`src/rtl/ls_arb_pkg.sv`:
```
// rtl/ls_arb_pkg.sv - shared encodings and default widths for the load/store port arbiter
package ls_arb_pkg;

   localparam logic [0:0] IDLE   = 1'b0;
   localparam logic [0:0] SECOND = 1'b1;

   localparam logic [0:0] LANE1 = 1'b0;
   localparam logic [0:0] LANE2 = 1'b1;

   localparam int DEF_AW        = 32;
   localparam int DEF_DW        = 32;
   localparam int DEF_MAX_OUTST = 2;

endpackage

```
`src/rtl/ls_tag_fifo.sv`:
```
// rtl/ls_tag_fifo.sv - in-order lane-id FIFO for outstanding loads (head always at mem[0])
module ls_tag_fifo
   import ls_arb_pkg::*;
#(
   parameter int DEPTH = DEF_MAX_OUTST,
   parameter int CW    = $clog2(DEPTH + 1)
) (
   input  logic          clk,
   input  logic          rst,
   input  logic          push,
   input  logic [0:0]    push_data,
   input  logic          pop,
   output logic [0:0]    pop_data,
   output logic [CW-1:0] count,
   output logic          empty,
   output logic          full
);

   logic [DEPTH-1:0] mem;
   logic [DEPTH-1:0] mem_nxt;
   logic             do_push;
   logic             do_pop;
   logic [CW-1:0]    wr_idx;

   assign empty    = (count == '0);
   assign full     = (count == CW'(DEPTH));
   assign pop_data = mem[0];
   assign do_pop   = pop && !empty;
   assign do_push  = push && (!full || do_pop);
   assign wr_idx   = do_pop ? (count - CW'(1)) : count;

   // Shift-down storage: a pop moves every entry toward the head, the push lands behind the last one.
   always_comb begin
      mem_nxt = do_pop ? (mem >> 1) : mem;
      for (int i = 0; i < DEPTH; i++) begin
         if (do_push && (wr_idx == CW'(i))) begin
            mem_nxt[i] = push_data;
         end
      end
   end

   always_ff @(posedge clk) begin
      if (rst) begin
         mem   <= '0;
         count <= '0;
      end else begin
         mem <= mem_nxt;
         case ({do_push, do_pop})
            2'b10:   count <= count + CW'(1);
            2'b01:   count <= count - CW'(1);
            default: count <= count;
         endcase
      end
   end

endmodule

```
`src/rtl/ls_port_arbiter.sv`:
```
// rtl/ls_port_arbiter.sv - dual-lane data-memory port arbiter; optional LS_ARB_PERF_CNT_EN adds dual_ls_cnt
module ls_port_arbiter
   import ls_arb_pkg::*;
#(
   parameter int AW        = DEF_AW,
   parameter int DW        = DEF_DW,
   parameter int MAX_OUTST = DEF_MAX_OUTST
) (
   input  logic            clk,
   input  logic            rst,
   input  logic            flush,
   input  logic            l1_valid,
   input  logic            l1_we,
   input  logic [AW-1:0]   l1_addr,
   input  logic [DW-1:0]   l1_wdata,
   input  logic [DW/8-1:0] l1_be,
   input  logic            l2_valid,
   input  logic            l2_we,
   input  logic [AW-1:0]   l2_addr,
   input  logic [DW-1:0]   l2_wdata,
   input  logic [DW/8-1:0] l2_be,
   output logic            ls_stall,
   output logic            mem_req,
   output logic            mem_we,
   output logic [AW-1:0]   mem_addr,
   output logic [DW-1:0]   mem_wdata,
   output logic [DW/8-1:0] mem_be,
   input  logic            mem_gnt,
   input  logic            mem_rvalid,
   input  logic [DW-1:0]   mem_rdata,
   output logic            l1_rvalid,
   output logic [DW-1:0]   l1_rdata,
   output logic            l2_rvalid,
   output logic [DW-1:0]   l2_rdata,
   output logic            arb_err
`ifdef LS_ARB_PERF_CNT_EN
   ,
   output logic [31:0]     dual_ls_cnt
`endif
);

   localparam int CW = $clog2(MAX_OUTST + 1);

   logic [0:0]    state;
   logic [0:0]    state_nxt;
   logic [0:0]    sel_lane;
   logic          both_valid;
   logic          op_valid;
   logic          issue;
   logic          granted;
   logic          resp_ok;
   logic [0:0]    tag_head;
   logic [CW-1:0] tag_count;
   logic          tag_empty;
   logic          tag_full;

   assign both_valid = l1_valid && l2_valid;

   always_comb begin
      sel_lane = LANE1;
      op_valid = 1'b0;
      if (state == SECOND) begin
         sel_lane = LANE2;
         op_valid = l2_valid;
      end else begin
         sel_lane = l1_valid ? LANE1 : LANE2;
         op_valid = l1_valid || l2_valid;
      end
   end

   assign mem_we    = (sel_lane == LANE1) ? l1_we    : l2_we;
   assign mem_addr  = (sel_lane == LANE1) ? l1_addr  : l2_addr;
   assign mem_wdata = (sel_lane == LANE1) ? l1_wdata : l2_wdata;
   assign mem_be    = (sel_lane == LANE1) ? l1_be    : l2_be;

   // Loads wait while every tag slot is taken; a same-cycle pop is deliberately not bypassed.
   assign issue   = op_valid && !(!mem_we && (tag_count == CW'(MAX_OUTST)));
   assign granted = issue && mem_gnt && !rst;
   assign mem_req = issue && !flush && !rst;

   // The older op of a pair always stalls; the pair retires only with its last grant.
   assign ls_stall = !rst && op_valid && (!granted || ((state == IDLE) && both_valid));

   always_comb begin
      state_nxt = state;
      if (flush) begin
         state_nxt = IDLE;
      end else if (state == IDLE) begin
         if (both_valid && granted) begin
            state_nxt = SECOND;
         end
      end else if (granted || !l2_valid) begin
         state_nxt = IDLE;
      end
   end

   always_ff @(posedge clk) begin
      if (rst) begin
         state   <= IDLE;
         arb_err <= 1'b0;
      end else begin
         state <= state_nxt;
         if (mem_rvalid && tag_empty) begin
            arb_err <= 1'b1;
         end
      end
   end

   ls_tag_fifo #(
      .DEPTH (MAX_OUTST),
      .CW    (CW)
   ) u_tag_fifo (
      .clk       (clk),
      .rst       (rst),
      .push      (granted && !mem_we && !tag_full),
      .push_data (sel_lane),
      .pop       (mem_rvalid),
      .pop_data  (tag_head),
      .count     (tag_count),
      .empty     (tag_empty),
      .full      (tag_full)
   );

   assign resp_ok   = mem_rvalid && !tag_empty && !rst;
   assign l1_rvalid = resp_ok && (tag_head == LANE1);
   assign l2_rvalid = resp_ok && (tag_head == LANE2);
   assign l1_rdata  = l1_rvalid ? mem_rdata : '0;
   assign l2_rdata  = l2_rvalid ? mem_rdata : '0;

`ifdef LS_ARB_PERF_CNT_EN
   always_ff @(posedge clk) begin
      if (rst) begin
         dual_ls_cnt <= '0;
      end else if ((state == IDLE) && (state_nxt == SECOND)) begin
         dual_ls_cnt <= dual_ls_cnt + 32'd1;
      end
   end
`endif

endmodule

```
`config.mk`:
```
export PLATFORM = ihp-sg13g2
export DESIGN_NAME = ls_port_arbiter
export DESIGN_NICKNAME = d
export VERILOG_FILES = /design/src/rtl/ls_arb_pkg.sv /design/src/rtl/ls_tag_fifo.sv /design/src/rtl/ls_port_arbiter.sv
export SDC_FILE = /design/constraint.sdc
export NUM_CORES = 1
export LEC_CHECK = 0
export ABC_AREA = 1
export BUFFER_PORTS_ARGS = -buffer_cell sg13g2_buf_2
export CORE_ASPECT_RATIO = 0.75
export CORE_MARGIN = 22
export CORE_UTILIZATION = 33
export DETAILED_ROUTE_END_ITERATION = 8
export PLACE_DENSITY = 0.95
export SLEW_MARGIN = 20
export SYNTH_ARGS = -nofsm -noshare
export SYNTH_HDL_FRONTEND = slang
export SYNTH_SLANG_ARGS = --single-unit
```
`constraint.sdc`:
```
create_clock -name clk -period 1.75 [get_ports clk]
set_input_delay 0.2625 -clock clk [delete_from_list [all_inputs] [get_ports clk]]
set_output_delay 0.2625 -clock clk [all_outputs]
set_load 0.02 [all_outputs]
```
==> flow_metrics.env, run 1 <==
export IMPL_peakVddDrop_mv=2.12
export IMPL_critPathRequiredTime_ps=1490
export IMPL_cts_setup_buffers=0
export IMPL_taps=0
export IMPL_area_growth_pct=107
export IMPL_critPathLaunchType="flop"
export IMPL_total_power_uw=802
export IMPL_hpwl_um=17200
export IMPL_synth_compound_area_share_pct=2.59
export IMPL_clk_pin_slew_ps=30
export IMPL_crit_slowest_cell="dfrbpq_1"
export IMPL_slew_viol_final=0
export IMPL_stdcell_count=579
export IMPL_synth_xor_area_share_pct=0
export IMPL_htreeDepth=1
export IMPL_hold_viol=0
export IMPL_grt_max_degree=9
export IMPL_num_antenna_cells=0
export IMPL_drv_cap=0
export IMPL_die_h_um=124
export IMPL_dp_slack_ps=141
export IMPL_gp_congestion=0.644
export IMPL_crit_type="reg -> out"
export IMPL_synthCells=248
export IMPL_yosys_area_top_type="mux2_1"
export IMPL_end_kind="output port"
export IMPL_synth_top_cell_area_share_pct=44.0
export IMPL_power_frac_seq_pct=24.1
export IMPL_cts_buffers=3
export IMPL_fin_nets=758
export IMPL_insertion_delay_ps=160
export IMPL_pwr_share_clk_pct=12.1
export IMPL_reg2regPathDepth=9
export IMPL_fin_crit_sh_pct=91.9
export IMPL_setup_violations=0
export IMPL_synth_simple_area_share_pct=29.1
export IMPL_cpMostUsedCell="buf_2"
export IMPL_drtPass1Iterations=4
export IMPL_antenna_found_initial=0
export IMPL_synth_area_leaders="mux2_1, nor2_1, dfrbpq_1, inv_1, nand2_1"
export IMPL_dp_cells=576
export IMPL_switchingPower_uw=280
export IMPL_ys_ff_latch=6
export IMPL_path_delay_family="buffers and inverters"
export IMPL_vias=2913
export IMPL_syn_area_mm2=0.00280
export IMPL_rows=20
export IMPL_ys_types=21
export IMPL_switching_share_pct=34.9
export IMPL_ff2ff_setup_slack_ps=600
export IMPL_die_area_mm2=0.0186
export IMPL_hp_class="in -> reg"
export IMPL_dr_first_iter_drc_count=157
export IMPL_wl_um=18400
export IMPL_clock_skew_ps=2.36
export IMPL_postSynthAreaPerCell_um2=11.3
export IMPL_grt_pass1_wl_um=24400
export IMPL_ctsResizeCount=0
export IMPL_clockBufferDepth=2
export IMPL_num_io_pins=315
export IMPL_ctsRootBufferMaster="buf_4"
export IMPL_wl_per_cell_um=31.8
export IMPL_io_buffers=314
export IMPL_status="finished clean"
export IMPL_synth_mux_area_share_pct=44.0
export IMPL_worst_path_stages=9
export IMPL_fin_hold_ws_ps=257
export IMPL_grt_total_usage_pct=12.5
export IMPL_finalSetupTns_ps=0
export IMPL_antenna_left=0
export IMPL_grt_ovfl_total=0
export IMPL_ys_seq_area_share_pct=10.5
export IMPL_drc_errors=0
export IMPL_yosysWarnings=1
export IMPL_core_area_mm2=0.00802
export IMPL_worst_pin_slew_ps=328
export IMPL_power_density_mw_per_mm2=138
export IMPL_dieWidth_um=150
export IMPL_cts_sinks=6
export IMPL_start_util_pct=35.0
export IMPL_power_leakage_uw=0.186
export IMPL_max_stage_delay_ps=210
export IMPL_cts_tree="built"
export IMPL_drive_above_1_share_pct=57.3
export IMPL_cp_buffers_inverters=6
export IMPL_cp_arrival_ps=1350
export IMPL_p_int_uw=522
export IMPL_path_cells="inv_2 -> a21oi_1 -> inv_1 -> nor3_1 -> inv_1 -> buf_2 -> buf_2 -> nor2_1 -> buf_2"
export IMPL_synth_comb_area_leader="multiplexers"
export IMPL_finalWorstSetupSlack_ps=141
export IMPL_viasPerCell=5.03
export IMPL_pwr_share_comb_pct=63.8
export IMPL_slew_headroom_pct=86.9
export IMPL_hold_buffers=0
export IMPL_rsz0062_at_grt="no"
export IMPL_hold_depth=2
export IMPL_fmax_mhz=622
export IMPL_grt_pass1_vias=2777
export IMPL_finalCriticalPeriod_ps=1610
export IMPL_path_max_fanout=8
export IMPL_drv_fanout=0
==> cells in the mapped netlist (all sizes together) <==
cell type,count
nand3,5
buf,15
nor2b,3
tiehi,1
mux2,68
nor2,75
nand4,2
a21oi,5
nand2,14
nand3b,1
inv,46
nor3,3
o21ai,3
dfrbpq,6
and3,1
==> state kept, by name, indices dropped and copies added, names as in the netlist <==
signal	count
arb_err	1
state	1
u_tag_fifo.mem	2
u_tag_fifo.count	2
==> placed cells by master, fill, tap and decap left out, types with 5 or more instances in the layout <==
master    count
a21oi_1       5
buf_1        17
buf_2       321
dfrbpq_1      6
inv_1        43
mux2_1       68
nand2_1      11
nand3_1       5
nor2_1       75
tiehi         6
==> kinds of logic after synthesis <==
group | Yosys count
and+or+nand+nor | 104
muxes | 68
buffers and inverters | 61
AOI/OAI and AO/OA | 8
DFF | 6
other | 1
==> through the flow <==
| step | util, % | cell area, um^2 |
|---|---|---|
| after global placement | 71.7 | 5750 |
| after floorplan | - | 2840 |
| after global routing | 72.2 | 5790 |
| final | 72.2 | 5790 |
| after CTS | 72.2 | 5790 |
| after detailed placement | 71.7 | 5750 |
==> power by group through the flow <==
stage	clock, uW	sequential (uW)	combinational (uW)
3_5_place_dp	0	195	507
2_1_floorplan	0	195	240
3_3_place_gp	0	195	490
6_report	97.3	193	511
4_1_cts	101	193	509
5_1_grt	108	193	538
==> final timing paths <==
check,start,to
hold / removal,rst,arb_err$_SDFFE_PP0P_
setup reg to reg,state$_SDFF_PP0_,u_tag_fifo.count[1]$_SDFFE_PP0P_
hold reg to reg,arb_err$_SDFFE_PP0P_,arb_err$_SDFFE_PP0P_
setup / recovery,u_tag_fifo.count[1]$_SDFFE_PP0P_,l1_rdata[29]
==> layout make-up <==
type                            instances  area [um^2]
Clock buffer                            3         43.5
Fill cell                             435         2230
Inverter                               46          256
Multi-Input combinational cell        180         2120
Sequential cell                         6          294
Tie cell                                6         43.5
Timing Repair Buffer                  338         3040
==> layer usage <==
metal	track usage, %	up-vias	wire (um)	part of all wire, %
Metal1	-	1439	-	-
Metal2	36.2	1376	11300	61
Metal3	15.8	96	6510	35
Metal4	0.244	2	610	3.3
Metal5	0	-	5	0.027
No activity file was read; power rests on OpenSTA's default activity.
==> run 2: changes to the inputs <==
--- a/config.mk
+++ b/config.mk
@@ -5,13 +5,13 @@
 export SDC_FILE = /design/constraint.sdc
 export NUM_CORES = 1
 export LEC_CHECK = 0
-export ABC_AREA = 1
 export BUFFER_PORTS_ARGS = -buffer_cell sg13g2_buf_2
 export CORE_ASPECT_RATIO = 0.75
 export CORE_MARGIN = 22
-export CORE_UTILIZATION = 33
+export CORE_UTILIZATION = 32
 export DETAILED_ROUTE_END_ITERATION = 8
-export PLACE_DENSITY = 0.95
+export PLACE_DENSITY = 0.94
+export RECOVER_POWER = 50
 export SLEW_MARGIN = 20
 export SYNTH_ARGS = -nofsm -noshare
 export SYNTH_HDL_FRONTEND = slang
==> run 2 against run 1 <==
Effect of this change: register-to-register slack worse by 120 ps; synthesized cell count fell by 19%; via count is 3.7% lower; sequential cell count is the same; final area is 3.9% lower; power decreased by 2.3%; clock skew decreased by 0.92 ps; critical endpoint is now mem_addr[8].
==> flow_metrics.env, run 2 <==
export IMPL_slew_headroom_pct=88.7
export IMPL_clockBufferDepth=2
export IMPL_drv_cap=0
export IMPL_syn_area_mm2=0.00272
export IMPL_core_area_mm2=0.00802
export IMPL_critPathLaunchType="flop"
export IMPL_cts_sinks=6
export IMPL_finalCriticalPeriod_ps=1620
export IMPL_critPathRequiredTime_ps=1490
export IMPL_cts_buffers=3
export IMPL_fin_nets=711
export IMPL_synth_flop_cell="dfrbpq_1"
export IMPL_largestRegisters="u_tag_fifo.count (2), u_tag_fifo.mem (2)"
export IMPL_htreeDepth=1
export IMPL_worst_path_stages=5
export IMPL_synth_area_leaders="mux2_1, and2_1, dfrbpq_1, buf_1, nor2_1"
export IMPL_drv_fanout=0
export IMPL_cts_setup_buffers=0
export IMPL_crit_type="reg -> out"
export IMPL_clock_skew_ps=1.44
export IMPL_finalSetupTns_ps=0
export IMPL_slew_viol_final=0
export IMPL_wl_um=19300
export IMPL_wl_metal3_um=7350
export IMPL_fin_crit_sh_pct=92.3
export IMPL_hold_buffers=0
export IMPL_hold_viol=0
export IMPL_gp_congestion=0.657
export IMPL_drc_errors=0
export IMPL_status="finished clean"
export IMPL_ys_types=23
export IMPL_postSynthAreaPerCell_um2=13.5
export IMPL_vias=2806
export IMPL_grt_max_degree=9
export IMPL_fmax_mhz=619
export IMPL_stdcell_count=532
export IMPL_final_common_cell="buf_2"
export IMPL_highest_signal_layer="Metal5"
export IMPL_peakVddDrop_mv=4.48
export IMPL_drive_above_1_share_pct=48.5
export IMPL_grt_pass1_wl_um=25400
export IMPL_start_util_pct=33.9
export IMPL_antenna_left=0
export IMPL_hp_class="reg -> reg"
export IMPL_drtPass1Iterations=4
export IMPL_yosysWarnings=1
export IMPL_path_max_fanout=8
export IMPL_yosys_area_top_type="mux2_1"
export IMPL_die_h_um=124
export IMPL_worst_pin_slew_ps=283
export IMPL_num_io_pins=315
export IMPL_hpwl_um=18000
export IMPL_rsz0062_at_grt="no"
export IMPL_dpl_cell_area_mm2=0.00566
export IMPL_max_stage_delay_ps=260
export IMPL_ctsResizeCount=0
export IMPL_insertion_delay_ps=160
export IMPL_grt_total_usage_pct=13.2
export IMPL_path_cells="nand2b_1 -> buf_1 -> buf_1 -> mux2_1 -> buf_2"
export IMPL_cpMostUsedCell="buf_1"
export IMPL_layout_common_cells="buf_2, buf_1, mux2_1"
export IMPL_setup_violations=0
export IMPL_ctsRootBufferMaster="buf_4"
export IMPL_dp_cells=529
export IMPL_taps=0
export IMPL_power_density_mw_per_mm2=141
export IMPL_path_delay_family="buffers and inverters"
export IMPL_synth_top_cell_area_share_pct=46.1
export IMPL_antenna_found_initial=0
export IMPL_clk_pin_slew_ps=30
export IMPL_synthCells=201
export IMPL_reg2regPathDepth=5
export IMPL_wl_metal4_um=502
export IMPL_crit_slowest_cell="buf_1"
export IMPL_die_area_mm2=0.0186
export IMPL_dr_first_iter_drc_count=142
export IMPL_dieWidth_um=150
export IMPL_viasPerCell=5.27
export IMPL_end_kind="output port"
export IMPL_ys_top_cells_by_count="mux2_1, and2_1, buf_1"
export IMPL_rows=20
export IMPL_io_buffers=314
export IMPL_ys_seq_area_share_pct=10.8
export IMPL_wl_per_cell_um=36.2
export IMPL_cts_tree="built"
export IMPL_fillCellCount=453
export IMPL_grt_pass1_vias=2683
export IMPL_ys_ff_latch=6
export IMPL_num_antenna_cells=0
export IMPL_grt_ovfl_total=0
export IMPL_cp_buffers_inverters=3
export IMPL_total_power_uw=783
export IMPL_fin_area_mm2=0.00557
export IMPL_hold_depth=2
export IMPL_area_growth_pct=105
export IMPL_yosysMostFrequentCell="mux2_1"
export IMPL_wl_metal2_um=11400
export IMPL_power_leakage_uw=0.193
export IMPL_cp_arrival_ps=1350
==> run 2: changes by cell type in the layout (fill, tap and decap cells not counted), moves of 3 or more <==
cell	change
nand2_2	-3
nor3_1	+3
nand2_1	-10
nand2b_1	+3
nor2_1	-65
o21ai_1	+3
buf_1	+68
inv_2	-3
and2_1	+64
inv_1	-41
nand3_1	-5
buf_2	-68
==> run 2: cell type report <==
type	instances	area, um^2	share of cell area (%)
tie	6	43.5	0.782
sequential	6	294	5.28
inverter	2	10.9	0.196
clock buffer	3	43.5	0.782
multi-input combinational	177	2260	40.7
timing repair buffer	338	2910	52.3
==> run 2: cells by family after synthesis <==
group | share of synthesized area, %
mux | 46.8
simple gates | 32.8
other cells | 0.267
buf+inv | 4.68
compound gates | 4.61
flops | 10.8
==> run 2: path summary, 6_finish.rpt <==
path	from	to	slack [ps]
hold reg to reg	arb_err$_SDFFE_PP0P_	arb_err$_SDFFE_PP0P_	280
setup / recovery	state$_SDFF_PP0_	mem_addr[8]	130
hold / removal	arb_err$_SDFFE_PP0P_	arb_err$_SDFFE_PP0P_	280
setup reg to reg	state$_SDFF_PP0_	u_tag_fifo.mem[0]$_SDFFE_PP0P_	480
==> run 2: where the power goes <==
part	total (uW)	internal, uW	switching (uW)
combinational	494	253	241
clock	93.7	62.3	31.2
sequential	195	193	2.68
==> run 2: routing by layer <==
layer   up-vias  GRT usage, %
Metal5        -        0.0974
Metal4        6         0.463
Metal3      105          17.6
Metal2     1344          36.6
Metal1     1351             -
==> run 2: tightest hold or removal path, delay by kind of cell, from the launching register on <==
kind	cells	cell delay (ps)
simple gates	1	30
flops	1	170
compound gates	1	50
==> run 2: stage by stage <==
step / worst slack, ps / hold slack [ps] / utilization, %
6_report: 134 / 282 / 69.4
3_5_place_dp: 216 / 278 / 70.6
2_1_floorplan: 481 / 288 / -
3_3_place_gp: 318 / 274 / 70.6
5_1_grt: 49.4 / 283 / 69.4
4_1_cts: 140 / 278 / 71.2
==> run 3: changes to the inputs <==
--- a/config.mk
+++ b/config.mk
@@ -5,13 +5,15 @@
 export SDC_FILE = /design/constraint.sdc
 export NUM_CORES = 1
 export LEC_CHECK = 0
+export ABC_AREA = 1
 export BUFFER_PORTS_ARGS = -buffer_cell sg13g2_buf_2
 export CORE_ASPECT_RATIO = 0.75
 export CORE_MARGIN = 22
-export CORE_UTILIZATION = 32
+export CORE_UTILIZATION = 33
 export DETAILED_ROUTE_END_ITERATION = 8
-export PLACE_DENSITY = 0.94
+export PLACE_DENSITY = 0.95
 export RECOVER_POWER = 50
+export REMOVE_ABC_BUFFERS = 1
 export SLEW_MARGIN = 20
 export SYNTH_ARGS = -nofsm -noshare
 export SYNTH_HDL_FRONTEND = slang
==> run 3 against run 2 <==
Effect of this change: combinational power increased by 1%; hold slack worse by 21 ps; global-route usage rose by 0.53 points; power up 0.30%; final cell count increased by 8.3%; clock power barely moved; maximum frequency barely moved; sequential cell count unchanged; utilization grew 0.97 points; final area increased by 1.4%; clock skew grew 1.7 ps; sequential power barely moved; critical endpoint is now mem_wdata[6]; largest power group unchanged; highest routed layer unchanged.
==> flow_metrics.env, run 3 (synthesis results as in run 1) <==
export IMPL_wl_metal3_um=6680
export IMPL_grt_ovfl_total=0
export IMPL_total_power_uw=785
export IMPL_ff2ff_setup_slack_ps=310
export IMPL_rsz0062_at_grt="no"
export IMPL_ctsResizeCount=0
export IMPL_fin_crit_sh_pct=92.3
export IMPL_antenna_found_initial=0
export IMPL_ctsRootBufferMaster="buf_4"
export IMPL_wl_metal2_um=12000
export IMPL_wl_um=19900
export IMPL_end_kind="output port"
export IMPL_cts_setup_buffers=0
export IMPL_drv_cap=0
export IMPL_io_buffers=314
export IMPL_final_common_cell="buf_2"
export IMPL_cts_tree="built"
export IMPL_area_growth_pct=101
export IMPL_critPathRequiredTime_ps=1490
export IMPL_cts_sinks=6
export IMPL_gp_congestion=0.685
export IMPL_power_density_mw_per_mm2=139
export IMPL_num_io_pins=315
export IMPL_viasPerCell=5.22
export IMPL_peakVddDrop_mv=1.86
export IMPL_critPathLaunchType="flop"
export IMPL_hold_viol=0
export IMPL_wl_per_cell_um=34.5
export IMPL_status="finished clean"
export IMPL_drv_fanout=0
export IMPL_grt_pass1_vias=2741
export IMPL_finalCriticalPeriod_ps=1620
export IMPL_dr_first_iter_drc_count=179
export IMPL_fmax_mhz=619
export IMPL_drtPass1Iterations=5
export IMPL_worst_pin_slew_ps=410
export IMPL_insertion_delay_ps=160
export IMPL_vias=3008
export IMPL_drc_errors=0
export IMPL_drive_above_1_share_pct=45.5
export IMPL_grt_pass1_wl_um=26400
export IMPL_crit_type="reg -> out"
export IMPL_slew_viol_final=0
export IMPL_cts_buffers=3
export IMPL_die_h_um=124
export IMPL_fin_nets=755
export IMPL_setup_violations=0
export IMPL_layout_common_cells="buf_2, buf_1, nor2_1"
export IMPL_clk_pin_slew_ps=30
export IMPL_cp_arrival_ps=1350
export IMPL_dieWidth_um=150
export IMPL_hpwl_um=18800
export IMPL_fin_hold_ws_ps=261
export IMPL_core_area_mm2=0.00802
export IMPL_power_leakage_uw=0.185
export IMPL_start_util_pct=35.0
export IMPL_largestRegisters="u_tag_fifo.count (2), u_tag_fifo.mem (2)"
export IMPL_hold_buffers=0
export IMPL_finalSetupTns_ps=0
export IMPL_antenna_left=0
export IMPL_slew_headroom_pct=83.7
export IMPL_die_area_mm2=0.0186
export IMPL_grt_total_usage_pct=13.7
export IMPL_wl_metal4_um=1080
export IMPL_num_antenna_cells=0
export IMPL_path_max_fanout=8
export IMPL_taps=0
export IMPL_clockBufferDepth=2
export IMPL_fillCellCount=460
export IMPL_fin_area_mm2=0.00565
export IMPL_grt_max_degree=9
export IMPL_hp_class="in -> reg"
export IMPL_rows=20
export IMPL_dpl_cell_area_mm2=0.00573
export IMPL_htreeDepth=1
export IMPL_clock_skew_ps=3.14
==> run 3: cell types whose count changed in the layout (fill, tap and decap cells not counted), moves of 3 or more <==
cell	before	now
nor2_1	10	75
and2_1	64	0
inv_1	2	44
nand2_1	1	13
buf_1	85	80
nand3_1	0	5
nand2b_1	3	0
o21ai_1	6	3
==> run 3: final timing paths <==
| path | from | endpoint | cells past startpoint |
|---|---|---|---|
| hold reg to reg | arb_err$_SDFFE_PP0P_ | arb_err$_SDFFE_PP0P_ | 2 |
| hold / removal | rst | arb_err$_SDFFE_PP0P_ | 2 |
| setup reg to reg | state$_SDFF_PP0_ | u_tag_fifo.mem[0]$_SDFFE_PP0P_ | 8 |
| setup / recovery | state$_SDFF_PP0_ | mem_wdata[6] | 6 |
==> run 3: routing by layer <==
metal	vias up	part of all wire [%]	GRT usage (%)
Metal5	-	0.53	0.273
Metal4	6	5.4	0.463
Metal3	136	34	16.4
Metal2	1430	60	40.3
Metal1	1436	-	-
==> run 3: final cells by class <==
class | instances | area [um^2] | area share, %
inverter | 46 | 254 | 4.50
sequential | 6 | 294 | 5.21
clock buffer | 3 | 43.5 | 0.771
timing repair buffer | 335 | 2900 | 51.4
multi-input combinational | 180 | 2110 | 37.3
tie | 6 | 43.5 | 0.771
==> run 3: stage by stage <==
stage	util, %	cells	setup WS [ps]
final	70.4	576	134
after global routing	70.4	576	16.1
after CTS	72.0	576	159
after detailed placement	71.5	573	226
after global placement	71.5	573	294
after floorplan	-	238	-1020
==> run 3: power by group <==
part / internal, uW / switching [uW] / total (uW)
logic: 251 / 248 / 499
clock network: 62.4 / 31.6 / 94.0
registers: 191 / 1.63 / 193
total: 504 / 281 / 785
==> run 3: critical path: stages, from the launching register on <==
cell and delay, ps:
dfrbpq_1 200, inv_1 40, nand2_1 120, buf_1 220, buf_1 270, mux2_1 230, buf_1 130
